--- config.mk ---
export PLATFORM = asap7
export DESIGN_NAME = regfile_mp_flat
export DESIGN_NICKNAME = d
export VERILOG_FILES = /design/src/rtl/regfile_mp_if.sv /design/src/rtl/regfile_mp.sv /design/src/flat_wrapper.sv
export SDC_FILE = /design/constraint.sdc
export NUM_CORES = 1
export LEC_CHECK = 0
export ABC_AREA = 0
export CAP_MARGIN = 15
export CORE_ASPECT_RATIO = 0.9
export CORE_MARGIN = 1
export CORE_UTILIZATION = 30
export CORNER = WC
export DETAILED_ROUTE_END_ITERATION = 10
export DONT_BUFFER_PORTS = 1
export GPL_TIMING_DRIVEN = 0
export PLACE_DENSITY_LB_ADDON = 0.2
export SLEW_MARGIN = 20
export SYNTH_ARGS = -nofsm -noshare
export SYNTH_HDL_FRONTEND = slang
export SYNTH_SLANG_ARGS = --single-unit
--- constraint.sdc ---
# times in ps, capacitances in fF
create_clock -name clk -period 916 [get_ports clk]
set_input_delay 274.8 -clock clk [delete_from_list [all_inputs] [get_ports clk]]
set_output_delay 274.8 -clock clk [all_outputs]
set_load 0.5 [all_outputs]
--- src/rtl/regfile_mp_if.sv ---
// Bus bundle for the multi-port register file: one write port, two read ports,
// plus the busy flag raised during the post-reset clear sweep.
interface regfile_mp_if #(
  parameter int ADDR_WIDTH = 4,
  parameter int DATA_WIDTH = 16
);
  logic                  we;
  logic [ADDR_WIDTH-1:0] wadr;
  logic [DATA_WIDTH-1:0] din;
  logic                  re;
  logic [ADDR_WIDTH-1:0] radr_a;
  logic [ADDR_WIDTH-1:0] radr_b;
  logic [DATA_WIDTH-1:0] dout_a;
  logic [DATA_WIDTH-1:0] dout_b;
  logic                  busy;

  modport master (
    output we, wadr, din, re, radr_a, radr_b,
    input  dout_a, dout_b, busy
  );

  modport slave (
    input  we, wadr, din, re, radr_a, radr_b,
    output dout_a, dout_b, busy
  );
endinterface

--- src/rtl/regfile_mp.sv ---
// Register file with one write port, two registered read ports with write-through
// bypass, optional hard-zero register 0, and a clear sweep after every reset.
module regfile_mp #(
  parameter int ADDR_WIDTH = 4,
  parameter int DATA_WIDTH = 16,
  parameter int ZERO_REG   = 0
) (
  input  logic         clk,
  input  logic         reset,
  regfile_mp_if.slave  bus
);
  localparam int DEPTH = 1 << ADDR_WIDTH;
  localparam logic [ADDR_WIDTH-1:0] LAST_ADR = ADDR_WIDTH'(DEPTH - 1);

  typedef enum logic {CLEAR, RUN} state_t;

  state_t                state;
  state_t                state_nxt;
  logic [ADDR_WIDTH-1:0] clr_cnt;
  logic [DATA_WIDTH-1:0] regs [DEPTH];
  logic [DATA_WIDTH-1:0] dout_a_p1;
  logic [DATA_WIDTH-1:0] dout_b_p1;
  logic                  wr_en;
  logic                  rd_en;

  // Read value for one port: hard zero first, then same-cycle write bypass.
  function automatic logic [DATA_WIDTH-1:0] rd_sel(input logic [ADDR_WIDTH-1:0] adr);
    if ((ZERO_REG != 0) && (adr == '0))
      return '0;
    else if (wr_en && (bus.wadr == adr))
      return bus.din;
    else
      return regs[adr];
  endfunction

  always_comb begin
    state_nxt = state;
    if ((state == CLEAR) && (clr_cnt == LAST_ADR))
      state_nxt = RUN;
  end

  assign wr_en = (state == RUN) && bus.we && !((ZERO_REG != 0) && (bus.wadr == '0));
  assign rd_en = (state == RUN) && bus.re;

  always_ff @(posedge clk) begin
    if (reset) begin
      state   <= CLEAR;
      clr_cnt <= '0;
    end else begin
      state <= state_nxt;
      if (state == CLEAR)
        clr_cnt <= clr_cnt + 1'b1;
    end
  end

  // Storage: sweep writes zeros; reset cycles drop any pending write.
  always_ff @(posedge clk) begin
    if (!reset) begin
      if (state == CLEAR)
        regs[clr_cnt] <= '0;
      else if (wr_en)
        regs[bus.wadr] <= bus.din;
    end
  end

  // Stage p1: registered read ports, held while re is low or during the sweep.
  always_ff @(posedge clk) begin
    if (reset) begin
      dout_a_p1 <= '0;
      dout_b_p1 <= '0;
    end else if (rd_en) begin
      dout_a_p1 <= rd_sel(bus.radr_a);
      dout_b_p1 <= rd_sel(bus.radr_b);
    end
  end

  assign bus.dout_a = dout_a_p1;
  assign bus.dout_b = dout_b_p1;
  assign bus.busy   = (state == CLEAR);
endmodule
--- src/flat_wrapper.sv ---
// flat-port wrapper written by rule: the top's interface ports become plain ports
module regfile_mp_flat 
#(
  parameter int ADDR_WIDTH = 4,
  parameter int DATA_WIDTH = 16,
  parameter int ZERO_REG   = 0
)
  (clk, reset, bus_we, bus_wadr, bus_din, bus_re, bus_radr_a, bus_radr_b, bus_dout_a, bus_dout_b, bus_busy);
  regfile_mp_if #(.ADDR_WIDTH(ADDR_WIDTH), .DATA_WIDTH(DATA_WIDTH)) bus_i ();
  input  logic clk;
  input  logic reset;
  input wire logic [$bits(bus_i.we)-1:0] bus_we;
  input wire logic [$bits(bus_i.wadr)-1:0] bus_wadr;
  input wire logic [$bits(bus_i.din)-1:0] bus_din;
  input wire logic [$bits(bus_i.re)-1:0] bus_re;
  input wire logic [$bits(bus_i.radr_a)-1:0] bus_radr_a;
  input wire logic [$bits(bus_i.radr_b)-1:0] bus_radr_b;
  output wire logic [$bits(bus_i.dout_a)-1:0] bus_dout_a;
  output wire logic [$bits(bus_i.dout_b)-1:0] bus_dout_b;
  output wire logic [$bits(bus_i.busy)-1:0] bus_busy;
  assign bus_i.we = bus_we;
  assign bus_i.wadr = bus_wadr;
  assign bus_i.din = bus_din;
  assign bus_i.re = bus_re;
  assign bus_i.radr_a = bus_radr_a;
  assign bus_i.radr_b = bus_radr_b;
  assign bus_dout_a = bus_i.dout_a;
  assign bus_dout_b = bus_i.dout_b;
  assign bus_busy = bus_i.busy;
  regfile_mp #(.ADDR_WIDTH(ADDR_WIDTH), .DATA_WIDTH(DATA_WIDTH), .ZERO_REG(ZERO_REG)) u_core (.clk(clk), .reset(reset), .bus(bus_i));
endmodule
--- asap7_excerpts/config.mk ---
# Excerpt of asap7/config.mk
# The design's config.mk overrides what is set with ?=.
export DONT_USE_CELLS          = *x1p*_ASAP7* *xp*_ASAP7*
export DONT_USE_CELLS          += SDF* ICG*
export IO_PLACER_H             ?= M4
export IO_PLACER_V             ?= M5
export MIN_ROUTING_LAYER       ?= M2
export MIN_CLK_ROUTING_LAYER   ?= M4
export MAX_ROUTING_LAYER       ?= M7
--- asap7_excerpts/tech.lef ---
# Excerpt of asap7/lef/asap7_tech_1x_201209.lef
LAYER M2
  TYPE ROUTING ;
  DIRECTION HORIZONTAL ;
  WIDTH 0.018 ;
  PITCH 0.045 0.036 ;
END M2
LAYER M3
  TYPE ROUTING ;
  DIRECTION VERTICAL ;
  PITCH 0.036 ;
  WIDTH 0.018 ;
END M3
LAYER M4
  TYPE ROUTING ;
  DIRECTION HORIZONTAL ;
  PITCH 0.048 ;
  WIDTH 0.024 ;
END M4
LAYER M5
  TYPE ROUTING ;
  DIRECTION VERTICAL ;
  PITCH 0.048 ;
  WIDTH 0.024 ;
END M5
LAYER M6
  TYPE ROUTING ;
  DIRECTION HORIZONTAL ;
  PITCH 0.064 ;
  WIDTH 0.032 ;
END M6
LAYER M7
  TYPE ROUTING ;
  DIRECTION VERTICAL ;
  PITCH 0.064 ;
  WIDTH 0.032 ;
  TYPE ROUTING ;
  DIRECTION VERTICAL ;
END M7
# Excerpt of asap7/lef/asap7sc7p5t_28_R_1x_220121a.lef
SITE asap7sc7p5t
  CLASS CORE ;
  SIZE 0.054 BY 0.270 ;
END asap7sc7p5t
--- asap7_excerpts/setRC.tcl ---
# Excerpt of asap7/setRC.tcl
# Resistance in kohm and capacitance in fF, per um of wire. Final timing uses extracted values instead.
set_layer_rc -layer M2 -resistance 4.62311E-02 -capacitance 1.84542E-01
set_layer_rc -layer M3 -resistance 3.63251E-02 -capacitance 1.53955E-01
set_layer_rc -layer M4 -resistance 2.03083E-02 -capacitance 1.89434E-01
set_layer_rc -layer M5 -resistance 1.93005E-02 -capacitance 1.71593E-01
set_layer_rc -layer M6 -resistance 1.18619E-02 -capacitance 1.76146E-01
set_layer_rc -layer M7 -resistance 1.25311E-02 -capacitance 1.47030E-01
set_wire_rc -signal -resistance 3.23151E-02 -capacitance 1.73323E-01
set_wire_rc -clock -resistance 5.13971E-02 -capacitance 1.44549E-01
--- asap7_excerpts/cells.lib ---
/* Excerpt of the cell library that the flow read, with its values unchanged. It holds, for a
   selection of cell families, the type with the most instances after synthesis (run 1). Some cells
   of the worst setup path after layout (run 1) are included. Some of that path's arcs have their
   delay table, with only the index points near the path's slews and loads. Where several tables fit
   an arc's edges, the slowest sets its delay; tables that set no delay on this path are left out.
   Further tables are examples, with their first few index points only. Units and nominal
   conditions, the same in each file, are given once. Other cells, attributes and tables are
   omitted. */
/* asap7/lib/NLDM/asap7sc7p5t_AO_RVT_SS_nldm_211120.lib.gz */
library (asap7sc7p5t_AO_RVT_SS_nldm_211120) {
  delay_model : table_lookup;
  capacitive_load_unit (1,ff);
  leakage_power_unit : "1pW";
  time_unit : "1ps";
  voltage_unit : "1V";
  nom_temperature : 100;
  nom_voltage : 0.63;
  operating_conditions (PVT_0P63V_100C) {
    process : 1;
    temperature : 100;
    voltage : 0.63;
  }
  lu_table_template (delay_template_7x7_x1) {
    variable_1 : input_net_transition;
    variable_2 : total_output_net_capacitance;
  }
  cell (AO221x1_ASAP7_75t_R) {
    area : 0.1458;
    pin (Y) {
      direction : output;
      function : "(A1 * A2) + (B1 * B2) + (C)";
      max_capacitance : 46.08;
      timing () {
        related_pin : "B1";
        timing_sense : positive_unate;
        timing_type : combinational;
        when : "(A1 * !A2 * B2 * !C)";
        cell_rise (delay_template_7x7_x1) {
          index_1 ("40, 80, 160");
          index_2 ("0.72, 1.44, 2.88");
          values ( \
            "44.6973, 50.5483, 60.7578", \
            "55.2437, 61.3015, 71.7466", \
            "70.1138, 76.4689, 87.1434" \
          );
        }
      }
    }
    pin (A1) {
      direction : input;
      capacitance : 0.437155;
    }
    pin (A2) {
      direction : input;
      capacitance : 0.404668;
    }
    pin (B1) {
      direction : input;
      capacitance : 0.483656;
    }
    pin (B2) {
      direction : input;
      capacitance : 0.451061;
    }
    pin (C) {
      direction : input;
      capacitance : 0.447895;
    }
  }
}
/* asap7/lib/NLDM/asap7sc7p5t_INVBUF_RVT_SS_nldm_220122.lib.gz */
library (asap7sc7p5t_INVBUF_RVT_SS_nldm_211120) {
  lu_table_template (delay_template_7x7_x1) {
    variable_1 : input_net_transition;
    variable_2 : total_output_net_capacitance;
  }
  cell (BUFx2_ASAP7_75t_R) {
    area : 0.0729;
    pin (Y) {
      direction : output;
      function : "A";
      max_capacitance : 92.16;
      timing () {
        related_pin : "A";
        timing_sense : positive_unate;
        timing_type : combinational;
        cell_rise (delay_template_7x7_x1) {
          index_1 ("80, 160, 320");
          index_2 ("5.76, 11.52");
          values ( \
            "62.1418, 80.8792", \
            "76.5867, 95.437", \
            "96.8407, 115.442" \
          );
        }
      }
    }
    pin (A) {
      direction : input;
      capacitance : 0.5065;
    }
  }
  cell (BUFx3_ASAP7_75t_R) {
    area : 0.08748;
    pin (Y) {
      direction : output;
      function : "A";
      max_capacitance : 92.16;
      timing () {
        related_pin : "A";
        timing_sense : positive_unate;
        timing_type : combinational;
        cell_fall (delay_template_7x7_x1) {
          index_1 ("5, 10, 20");
          index_2 ("2.88, 5.76");
          values ( \
            "28.1881, 33.8516", \
            "29.8185, 35.4588", \
            "33.4763, 39.1304" \
          );
        }
      }
    }
    pin (A) {
      direction : input;
      capacitance : 0.587707;
    }
  }
}
/* asap7/lib/NLDM/asap7sc7p5t_OA_RVT_SS_nldm_211120.lib.gz */
library (asap7sc7p5t_OA_RVT_SS_nldm_211120) {
  power_lut_template (power_template_7x7_x1) {
    variable_1 : input_transition_time;
    variable_2 : total_output_net_capacitance;
  }
  cell (OA211x2_ASAP7_75t_R) {
    area : 0.11664;
    leakage_power () {
      value : 2244.72;
    }
    pin (Y) {
      direction : output;
      function : "(A1 * B * C) + (A2 * B * C)";
      max_capacitance : 92.16;
      internal_power () {
        related_pin : "C";
        when : "(!A1 * A2 * B)";
        rise_power (power_template_7x7_x1) {
          index_1 ("5, 10, 20");
          index_2 ("1.44, 2.88");
          values ( \
            "0.144204, 0.147983", \
            "0.143526, 0.147316", \
            "0.142332, 0.146423" \
          );
        }
      }
    }
    pin (A1) {
      direction : input;
      capacitance : 0.452518;
    }
    pin (A2) {
      direction : input;
      capacitance : 0.481403;
    }
    pin (B) {
      direction : input;
      capacitance : 0.364942;
    }
    pin (C) {
      direction : input;
      capacitance : 0.375156;
    }
  }
}
/* asap7/lib/NLDM/asap7sc7p5t_SEQ_RVT_SS_nldm_220123.lib */
library (asap7sc7p5t_SEQ_RVT_SS_nldm_220123) {
  power_lut_template (passive_power_template_7x1) {
    variable_1 : input_transition_time;
  }
  cell (DFFHQNx1_ASAP7_75t_R) {
    area : 0.2916;
    leakage_power () {
      value : 3148.24;
    }
    pin (QN) {
      direction : output;
      function : "IQN";
      max_capacitance : 46.08;
    }
    pin (CLK) {
      direction : input;
      capacitance : 0.446638;
      internal_power () {
        when : "(!D * !QN)";
        fall_power (passive_power_template_7x1) {
          index_1 ("5, 10, 20");
          values ( \
            "0.451302, 0.449199, 0.445102" \
          );
        }
      }
    }
    pin (D) {
      direction : input;
      capacitance : 0.524726;
    }
    ff (IQN,IQNN) {
      clocked_on : "CLK";
      next_state : "!D";
    }
  }
}
/* asap7/lib/NLDM/asap7sc7p5t_SIMPLE_RVT_SS_nldm_211120.lib.gz */
library (asap7sc7p5t_SIMPLE_RVT_SS_nldm_211120) {
  lu_table_template (delay_template_7x7_x1) {
    variable_1 : input_net_transition;
    variable_2 : total_output_net_capacitance;
  }
  cell (NAND2x1_ASAP7_75t_R) {
    area : 0.08748;
    leakage_power () {
      value : 1019.9;
    }
    pin (Y) {
      direction : output;
      function : "(!A) + (!B)";
      max_capacitance : 46.08;
    }
    pin (A) {
      direction : input;
      capacitance : 0.924899;
    }
    pin (B) {
      direction : input;
      capacitance : 0.924444;
    }
  }
  cell (OR3x1_ASAP7_75t_R) {
    area : 0.08748;
    pin (Y) {
      direction : output;
      function : "(A) + (B) + (C)";
      max_capacitance : 46.08;
      timing () {
        related_pin : "A";
        timing_sense : positive_unate;
        timing_type : combinational;
        cell_fall (delay_template_7x7_x1) {
          index_1 ("20, 40, 80");
          index_2 ("0.72, 1.44, 2.88");
          values ( \
            "43.2267, 48.7517, 57.772", \
            "48.7704, 54.2611, 63.2867", \
            "58.1873, 64.1409, 73.3708" \
          );
        }
      }
    }
    pin (A) {
      direction : input;
      capacitance : 0.549179;
    }
    pin (B) {
      direction : input;
      capacitance : 0.510903;
    }
    pin (C) {
      direction : input;
      capacitance : 0.511424;
    }
  }
}
# The excerpt's cells in the synthesized netlist (run 1)
[synth_cells_by_type] cell="DFFHQNx1" n=293 total_area_um2=85.439
[synth_cells_by_type] cell="NAND2x1" n=282 total_area_um2=24.669
[synth_cells_by_type] cell="OA211x2" n=274 total_area_um2=31.959
[synth_cells_by_type] cell="BUFx2" n=151 total_area_um2=11.008
[synth_cells_by_type] cell="BUFx3" n=41 total_area_um2=3.587
[synth_cells_by_type] cell="AO221x1" n=16 total_area_um2=2.333
[synth_cells_by_type] cell="OR3x1" n=8 total_area_um2=0.700
[synth_cells_by_type] cell="other types (26)" n=909 total_area_um2=80.307
[synth_cells_by_type] cell="all cells" n=1974 total_area_um2=240.001

# Slew, load and delay along the final worst setup path (run 1)
# Extracted parasitics: loads include the wires, and delays are computed at the effective capacitance, not at the whole load.
[layout_path_start] path_type="input-to-reg" port_arrival_ps=274.8
[layout_path_arcs] cell="BUFx3" pins="A to Y" edge_in_out="fall to fall" input_wire_delay_ps=0.0 input_slew_ps=0.1 output_load_fF=5.07 cell_delay_ps=30.0
[layout_path_arcs] cell="BUFx2" pins="A to Y" edge_in_out="fall to fall" input_wire_delay_ps=1.9 input_slew_ps=26.9 output_load_fF=10.28 cell_delay_ps=57.2
[layout_path_arcs] cell="BUFx2" pins="A to Y" edge_in_out="fall to fall" input_wire_delay_ps=0.7 input_slew_ps=63.4 output_load_fF=9.92 cell_delay_ps=68.0
[layout_path_arcs] cell="OR3x1" pins="A to Y" edge_in_out="fall to fall" input_wire_delay_ps=4.5 input_slew_ps=62.8 output_load_fF=0.61 cell_delay_ps=53.2
[layout_path_arcs] cell="AO22x2" pins="A2 to Y" edge_in_out="fall to fall" input_wire_delay_ps=0.0 input_slew_ps=18.5 output_load_fF=6.11 cell_delay_ps=57.0
[layout_path_arcs] cell="AOI211x1" pins="C to Y" edge_in_out="fall to rise" input_wire_delay_ps=0.7 input_slew_ps=42.8 output_load_fF=4.85 cell_delay_ps=67.7
[layout_path_arcs] cell="BUFx2" pins="A to Y" edge_in_out="rise to rise" input_wire_delay_ps=1.2 input_slew_ps=119.4 output_load_fF=6.69 cell_delay_ps=71.5
[layout_path_arcs] cell="AO221x1" pins="B1 to Y" edge_in_out="rise to rise" input_wire_delay_ps=1.4 input_slew_ps=57.5 output_load_fF=0.83 cell_delay_ps=50.2
[layout_path_end] arrival_ps=740.2 required_time_ps=1018.9 slack_ps=278.7

==> results.py, run 1 <==
metrics = {
    "critical_path": {
        "worstSetupStartpointType": "input port",
        "crit_type": "in -> reg",
        "cp.arrival_ps": 740,
        "critPathMaxFanout": 10,
        "rr_worst_depth": 8,
        "end_kind": "flip-flop",
        "timing.rr.end": "u_core.regs[10][11]",
        "ff2ff_setup_slack_ps": 335,
        "r2r-start": "u_core.state",
        "worstPathRequired_ps": 1019,
    },
    "clocking": {
        "cts-hold-fix-buffers": 0,
        "clock_latency_ps": 129,
        "cts_buffers": 18,
        "cts.sinks": 293,
        "cts_tree": "done",
        "root_buffer": "BUFx8",
        "cts-htree-levels": 1,
        "cts_setup_buffers": 0,
        "cts.path.max_buffers": 3,
        "cts_resized": 0,
        "clkTransAtPathRegs_ps": 23,
    },
    "timing": {
        "slew_violations": 0,
        "slew_headroom": 0.4808,
        "setup_viol": 0,
        "rsz0062_at_grt": "false",
        "finalClockSkew_ps": 10.95,
        "finalSetupTns_ps": 0,
        "tightestPinTransition_ps": 166.2,
        "fmax_mhz": 1569,
        "hold_viol": 0,
        "post-route-period-util": 0.6958,
        "period_needed_ps": 637.3,
    },
    "die": {
        "core_sq_um": 795.3,
        "start_util": 0.3018,
        "rows": 99,
        "io_pins": 65,
        "die_y_um": 28.83,
        "die_width_um": 31.81,
        "die_area_sq_um": 917.3,
    },
    "hold_path": {
        "min_path_cells": 2,
        "hold_path_class": "reg -> reg",
        "hp-start": "u_core.regs[12][1]",
        "timing.hold.worst_endpoint": "u_core.regs[12][1]",
    },
    "status": {
        "status": "complete, no violations",
    },
    "route": {
        "vias": 19660,
        "drc": 0,
        "wire_per_inst_um": 3.686,
        "firstDrtPassIters": 5,
        "drtAntennaViolNets": 0,
        "drt_iter0_markers": 690,
        "via_per_inst": 8.721,
        "wirelength_um": 8309,
    },
    "logic_synthesis": {
        "syn_area_sq_um": 240.0,
        "synth_cell_types": 33,
        "synth_top_area_share": 0.3560,
        "syn-num-nets": 2006,
        "synth_most_common_cell": "DFFHQNx1",
        "ys_ff_latch": 293,
        "avgSynthCellArea_sq_um": 0.1216,
        "syn_inst": 1974,
        "synth_warnings": 1,
        "yosys-top-cells-area": "DFFHQNx1, OA211x2, NAND2x1, AO21x1, NOR2x1",
        "seq_area_frac_synth": 0.3560,
        "synthArstFlopShare": 0,
        "synth_common_cells": "DFFHQNx1, NAND2x1, OA211x2",
        "synth_ff_type": "DFFHQNx1",
        "synth_area_leader_cell": "DFFHQNx1",
    },
    "pwr": {
        "pwr_density_cell_nw_per_um2": 3208,
        "ir_drop_mv": 1.571,
        "leakagePower_nw": 2974,
    },
    "layout": {
        "syn2layout_area_growth_pct": 6.537,
        "diodes": 0,
        "regArea_sq_um": 85.44,
        "final_core_util": 0.3215,
        "multi_input_area_sq_um": 131.2,
        "fill_cells": 3785,
        "layout.nets": 2026,
        "drive_gt1_frac": 0.3106,
    },
    "placement": {
        "numPortBuffers": 0,
        "gp_congestion": 0.6913,
        "hpwl_um": 6550,
    },
    "global_routing": {
        "grt_pass1_wl_um": 11290,
        "grt_overflow": 0,
        "grt_pass1_vias": 16810,
        "grt_max_degree": 24,
        "grt_use_total": 0.1049,
    },
    "job": {
        "drv_cap": 0,
    },
}
-- sequential cells by signal, indices dropped and copies added (netlist names) --
register / cells
u_core.bus.dout_a: 16
u_core.bus.dout_b: 16
u_core.clr_cnt: 4
u_core.regs: 256
u_core.state: 1
-- final cells by class --
cell class              instances  share of cell area
flip-flops and latches        293              0.3342
well taps                     248             0.02828
plain buffers                 197             0.06084
inverters                     178             0.03062
clock inverters                 2            0.001540
multi-input cells            1306              0.5130
clock buffers                  30             0.03153
-- cell families after synthesis --
| group | after synthesis | share of synthesized area |
|---|---|---|
| xor+xnor | 5 | 0.003341 |
| simple gates | 634 | 0.2366 |
| buf+inv | 375 | 0.09744 |
| flops | 293 | 0.3560 |
| compound gates | 667 | 0.3066 |
-- metal layers --
layer  GRT usage  vias to the layer above  share of wire  routed length (um)
M7             0                        -              0                   0
M6      0.008364                        0         0.0099                  82
M5       0.02890                       16          0.047                 392
M4       0.04418                      278           0.11                 937
M3        0.2068                     1428           0.46                3812
M2        0.2286                    11050           0.37                3083
M1             -                     6890              -                   -
-- critical path: stages --
cell and delay (ps):
BUFx3 30, BUFx2 57, BUFx2 68, OR3x1 53, AO22x2 57, AOI211x1 68
BUFx2 72, AO221x1 50
-- placed cells by master (no fill, tap or decap), types with 3 or more instances in the layout --
cell type  instances
BUFx16f           16
AND3x1            22
AO221x1           16
DFFHQNx1         293
AO31x2             3
NAND2x1          282
AO32x1            17
BUFx8              3
AND2x2            38
BUFx3             41
OA211x2          274
OA31x2             3
XNOR2x2            3
NAND3x1           16
OAI21x1            3
OR3x1              8
OR4x1              4
AO21x1           262
OA33x2            64
INVx1            177
NOR2x1           257
AO22x1            16
AND4x1             3
BUFx10             6
BUFx6f             3
BUFx2            152
-- worst max-delay path by stage --
| stage | from | to | cells after the start |
|---|---|---|---|
| floorplan | bus_radr_b[0] | u_core.bus.dout_b[5] | 9 |
| global placement | bus_radr_a[0] | u_core.bus.dout_a[10] | 8 |
| detailed placement | bus_radr_a[0] | u_core.bus.dout_a[7] | 8 |
| CTS | bus_radr_a[0] | u_core.bus.dout_a[11] | 8 |
| global route | bus_radr_a[0] | u_core.bus.dout_a[7] | 8 |
| finish | bus_radr_a[0] | u_core.bus.dout_a[11] | 8 |
-- through the flow --
step           area, sq um  hold WS, ps  total power [mW]  worst slack [ps]  cells
6_report             255.7        106.8            0.8203             278.7   2254
5_1_grt              255.7        109.4            0.8399             277.8   2254
4_1_cts              255.7        107.2            0.8210             291.2   2254
3_5_place_dp         247.2        106.2            0.5710             154.9   2222
3_3_place_gp         247.2        106.5            0.5696             160.0   2222
2_1_floorplan        240.0        103.4            0.5386             241.5   1974
-- where the power goes --
group          internal (mW)  switching [mW]
registers              0.356          0.0325
logic                 0.0908          0.0809
clock network          0.146           0.111
Note: power is estimated with default switching activity, not from simulation.
==> run 2, diff against run 1 <==
Clock period 916 ps to 570 ps, I/O delays scaled along.
==> run 2 against run 1 <==
  * Worst hold slack got worse by 32 ps
  * First-iteration DRC count increased by 14%
  * Combinational power increased by 60%
  * Final area increased by 0.19%
==> results.py, run 2 (synthesis gave the netlist of run 1 again) <==
metrics = {
    "hold_path": {
        "min_path_cells": 2,
        "timing.hold.worst_endpoint": "u_core.state",
        "hp-start": "reset",
        "hold_path_class": "in -> reg",
    },
    "critical_path": {
        "ff2ff_setup_slack_ps": 18,
        "critPathMaxFanout": 10,
        "cp.arrival_ps": 673,
        "worstSetupStartpointType": "flip-flop",
        "worstPathRequired_ps": 691,
        "rr_worst_depth": 7,
        "crit_type": "reg -> reg",
        "end_kind": "flip-flop",
        "slowest_delay_ps": 111,
        "crit_slowest_cell": "DFFHQNx1",
        "crit_chain": "BUFx3, OR4x1, NAND2x1, AND3x1, BUFx2, NOR2x1, AO21x1",
        "r2r-start": "u_core.state",
        "timing.rr.end": "u_core.regs[12][5]",
    },
    "timing": {
        "finalClockSkew_ps": 12.61,
        "tightestPinTransition_ps": 151.9,
        "fmax_mhz": 1811,
        "post-route-period-util": 0.9688,
        "hold_viol": 0,
        "slew_violations": 0,
        "slew_headroom": 0.5254,
        "finalSetupTns_ps": 0,
        "period_needed_ps": 552.2,
        "setup_viol": 0,
        "hold_slack_ps": 74.40,
        "rsz0062_at_grt": "false",
    },
    "clocking": {
        "root_buffer": "BUFx8",
        "clock_latency_ps": 129,
        "cts.sinks": 293,
        "cts_tree": "done",
        "cts_buffers": 19,
        "cts-htree-levels": 1,
        "clkTransAtPathRegs_ps": 22,
        "cts.path.max_buffers": 3,
        "cts-hold-fix-buffers": 0,
    },
    "placement": {
        "numPortBuffers": 0,
        "gp_congestion": 0.6912,
        "hpwl_um": 6531,
    },
    "status": {
        "status": "complete, no violations",
    },
    "pwr": {
        "internal_power_mw": 0.9456,
        "swShare": 0.2776,
        "pwr-share-comb": 0.213,
        "p_clk_frac": 0.311,
        "pwr_density_cell_nw_per_um2": 5126,
        "seq_power_share": 0.476,
        "switchingPower_mw": 0.3646,
        "ir_drop_mv": 2.394,
        "leakagePower_nw": 3008,
    },
    "layout": {
        "largest_reg_flops": 256,
        "largest_register": "u_core.regs",
        "final_core_util": 0.3221,
        "diodes": 0,
        "final_cell_mix": "DFFHQNx1, NAND2x1, OA211x2, AO21x1, NOR2x1",
        "layout_commonest_cell": "DFFHQNx1",
        "drive_gt1_frac": 0.3136,
        "layout.nets": 2028,
        "syn2layout_area_growth_pct": 6.743,
    },
    "die": {
        "die_area_sq_um": 917.3,
        "io_pins": 65,
        "core_sq_um": 795.3,
        "die_y_um": 28.83,
        "die_width_um": 31.81,
        "start_util": 0.3018,
        "rows": 99,
    },
    "global_routing": {
        "grt_pass1_vias": 16740,
        "grt_overflow": 0,
        "grt_use_total": 0.1048,
        "grt_max_degree": 23,
        "grt_pass1_wl_um": 11250,
    },
    "route": {
        "firstDrtPassIters": 4,
        "wire_per_inst_um": 3.685,
        "via_per_inst": 8.571,
        "drt_iter0_markers": 790,
        "wirelength_um": 8307,
        "vias": 19320,
        "drc": 0,
        "drtAntennaViolNets": 0,
    },
    "job": {
        "drv_cap": 0,
    },
}
-- run 2: final cells by class --
type / count / area (sq um)
timing repair buffer: 1 / 0.07290
sequential: 293 / 85.44
multi-input combinational: 1306 / 131.2
clock buffer: 27 / 7.640
clock inverter: 4 / 0.6269
fill: 3890 / 539.1
inverter: 178 / 7.844
buffer: 197 / 16.08
tap: 248 / 7.232
-- run 2: metal layers --
layer | track usage | wire length (um)
M7 | 0 | 0
M6 | 0.004384 | 52
M5 | 0.02383 | 324
M4 | 0.04187 | 906
M3 | 0.2096 | 3844
M2 | 0.2337 | 3180
-- run 2: worst max-delay path by stage --
stage                        startpoint                    end  slack [ps]  cells past startpoint
after global placement    bus_radr_a[0]  u_core.bus.dout_a[10]         -84                      8
after detailed placement  bus_radr_a[0]  u_core.bus.dout_a[10]         -86                      8
after global routing       u_core.state     u_core.regs[12][5]           4                      7
after CTS                  u_core.state     u_core.regs[6][13]           5                      8
final                      u_core.state     u_core.regs[12][5]          18                      7
after floorplan           bus_radr_a[0]  u_core.bus.dout_a[10]         0.8                      8
-- run 2: power groups by stage --
stage | clock network (mW) | registers, mW | logic (mW)
2_1_floorplan | 0 | 0.636 | 0.229
3_3_place_gp | 0 | 0.642 | 0.272
3_5_place_dp | 0 | 0.641 | 0.275
4_1_cts | 0.412 | 0.626 | 0.276
5_1_grt | 0.427 | 0.629 | 0.288
6_report | 0.408 | 0.626 | 0.279
-- run 2: metrics by stage --
stage	power, mW	area, sq um	worst slack, ps	cells
after floorplan	0.8642	240.1	0.8482	1974
after global placement	0.9138	247.4	-83.65	2222
after detailed placement	0.9159	247.4	-86.04	2222
after CTS	1.314	255.7	4.648	2254
after global routing	1.344	256.2	3.959	2254
final	1.313	256.2	17.81	2254
-- run 2: what timing repair did --
| action | 4_1_cts | 5_1_grt |
|---|---|---|
| resized for setup | 1 | 29 |
| setup endpoints to repair | 14 | 147 |
| setup buffers | 1 | 0 |
| pin swaps | 1 | 0 |
-- run 2: worst max-delay path, delay by kind of cell (launching register included) --
kind	cells	cell delay, ps
AO/OA/AOI/OAI	1	37
buffers and inverters	2	144
AND/OR/NAND/NOR	4	247
flip-flops	1	111
==> run 3, diff against run 2 <==
Settings changed: CORE_ASPECT_RATIO 0.9 to 1.2, SETUP_SLACK_MARGIN set to 50.0.
==> run 3 against run 2 <==
  * Final area up 3.2%
  * Largest power group unchanged
  * Total power decreased by 0.53%
  * Die area barely moved
  * Non-clock buffer count grew 16
  * Clock power decreased by 4%
  * Critical path depth rose by 1
  * Flip-flop and latch count unchanged
  * Sequential share of layout area down 1.0 points
  * Cell count increased by 2.4%
==> results.py, run 3 (synthesis gave the netlist of run 1 again) <==
metrics = {
    "clocking": {
        "cts_tree": "done",
        "cts_buffers": 18,
        "clkTransAtPathRegs_ps": 26,
        "clock_latency_ps": 131,
        "cts-htree-levels": 1,
        "cts-hold-fix-buffers": 0,
        "root_buffer": "BUFx8",
        "cts.sinks": 293,
        "cts.path.max_buffers": 3,
    },
    "die": {
        "start_util": 0.3027,
        "die_area_sq_um": 917.6,
        "die_y_um": 32.98,
        "die_width_um": 27.82,
        "rows": 114,
        "io_pins": 65,
        "core_sq_um": 792.8,
    },
    "layout": {
        "layout.nets": 2043,
        "largest_reg_flops": 256,
        "final_core_util": 0.3336,
        "fill_cells": 3704,
        "layout_commonest_cell": "DFFHQNx1",
        "final_cell_mix": "DFFHQNx1, NAND2x1, OA211x2, AO21x1, NOR2x1",
        "syn2layout_area_growth_pct": 10.19,
        "diodes": 0,
        "final_area_sq_um": 264.5,
        "largest_register": "u_core.regs",
        "stdcell_count": 2308,
        "drive_gt1_frac": 0.3289,
    },
    "timing": {
        "hold_viol": 0,
        "post-route-period-util": 0.9422,
        "rsz0062_at_grt": "true",
        "period_needed_ps": 537.0,
        "setup_slack_ps": 32.96,
        "slew_violations": 0,
        "slew_headroom": 0.4618,
        "fmax_mhz": 1862,
        "tightestPinTransition_ps": 172.2,
        "setup_viol": 0,
        "finalSetupTns_ps": 0,
        "hold_slack_ps": 55.76,
        "finalClockSkew_ps": 14.76,
    },
    "global_routing": {
        "grt_overflow": 0,
        "grt_max_degree": 24,
        "grt_pass1_wl_um": 11240,
        "grt_use_total": 0.1046,
        "grt_pass1_vias": 16280,
    },
    "critical_path": {
        "worstPathRequired_ps": 679,
        "r2r-start": "u_core.state",
        "ff2ff_setup_slack_ps": 33,
        "critPathMaxFanout": 10,
        "rr_worst_depth": 8,
        "end_kind": "flip-flop",
        "timing.rr.end": "u_core.bus.dout_b[9]",
        "cp.arrival_ps": 646,
        "crit_type": "reg -> reg",
        "worstSetupStartpointType": "flip-flop",
    },
    "route": {
        "firstDrtPassIters": 4,
        "drc": 0,
        "wirelength_um": 8293,
        "drtAntennaViolNets": 0,
        "drt_iter0_markers": 521,
        "vias": 19550,
        "via_per_inst": 8.468,
        "wire_per_inst_um": 3.593,
    },
    "pwr": {
        "ir_drop_mv": 2.676,
        "swShare": 0.2807,
        "pwr_density_cell_nw_per_um2": 4940,
        "leakagePower_nw": 3251,
        "pwr-share-comb": 0.222,
        "seq_power_share": 0.479,
        "p_total_mw": 1.306,
        "internal_power_mw": 0.9363,
        "p_clk_frac": 0.299,
        "switchingPower_mw": 0.3667,
    },
    "placement": {
        "placed_cell_area_sq_um": 251.3,
        "dp_cells": 2260,
        "numPortBuffers": 0,
        "hpwl_um": 6477,
        "gp_congestion": 0.6946,
        "dp_slack_ps": -64.48,
    },
    "status": {
        "status": "complete, no violations",
    },
    "job": {
        "drv_cap": 0,
    },
    "hold_path": {
        "hold_path_class": "in -> reg",
        "min_path_cells": 2,
        "hp-start": "reset",
        "timing.hold.worst_endpoint": "u_core.state",
    },
}
==> run 3: layer usage <==
metal  GRT usage  wire (um)  vias up
M1             -          -     6923
M2        0.2372       3076    10930
M3        0.2090       3860     1496
M4       0.02779        905      167
M5       0.03034        368       14
M6             0          0       12
M7      0.008929         82        -
==> run 3: area by class of cell <==
class                           instances  area, sq um  share of cell area
Clock buffer                           27        7.217             0.02729
Multi-Input combinational cell       1306        133.7              0.5054
Tap cell                              286        8.340             0.03154
Clock inverter                          4       0.5686            0.002150
Timing Repair Buffer                   17        1.487            0.005624
Buffer                                197        19.83             0.07498
Inverter                              178        7.902             0.02988
Sequential cell                       293        85.45              0.3231
==> run 3: power by group through the flow <==
stage	Combinational, mW	Clock (mW)	Sequential [mW]
after global placement	0.278	0	0.641
after global routing	0.298	0.406	0.630
after floorplan	0.233	0	0.636
final	0.290	0.391	0.626
after CTS	0.282	0.392	0.626
after detailed placement	0.279	0	0.641
==> run 3: worst max-delay path: stages (launching register included) <==
cell and delay [ps]:
DFFHQNx2 121, BUFx6f 46, OR4x1 75, AO21x1 43, AOI22x1 51, BUFx3 54, AO22x1 52, AO32x1 43
BUFx3 26
==> run 3: worst max path at each step <==
stage             startpoint               endpoint  slack [ps]
2_1_floorplan         bus_we  u_core.bus.dout_b[10]          15
3_3_place_gp   bus_radr_b[0]   u_core.bus.dout_b[6]         -64
3_5_place_dp   bus_radr_b[0]   u_core.bus.dout_b[5]         -64
4_1_cts         u_core.state   u_core.bus.dout_b[9]          44
5_1_grt         u_core.state   u_core.bus.dout_b[9]          29
6_report        u_core.state   u_core.bus.dout_b[9]          33
==> run 3: what timing repair did <==
action                                  4_1_cts  5_1_grt
gates cloned                                  1        2
gates resized for setup                      85       28
pin swaps                                     4        5
setup buffers                                 9        5
endpoints found under the setup margin      281      246
endpoints found under the hold margin         0        0
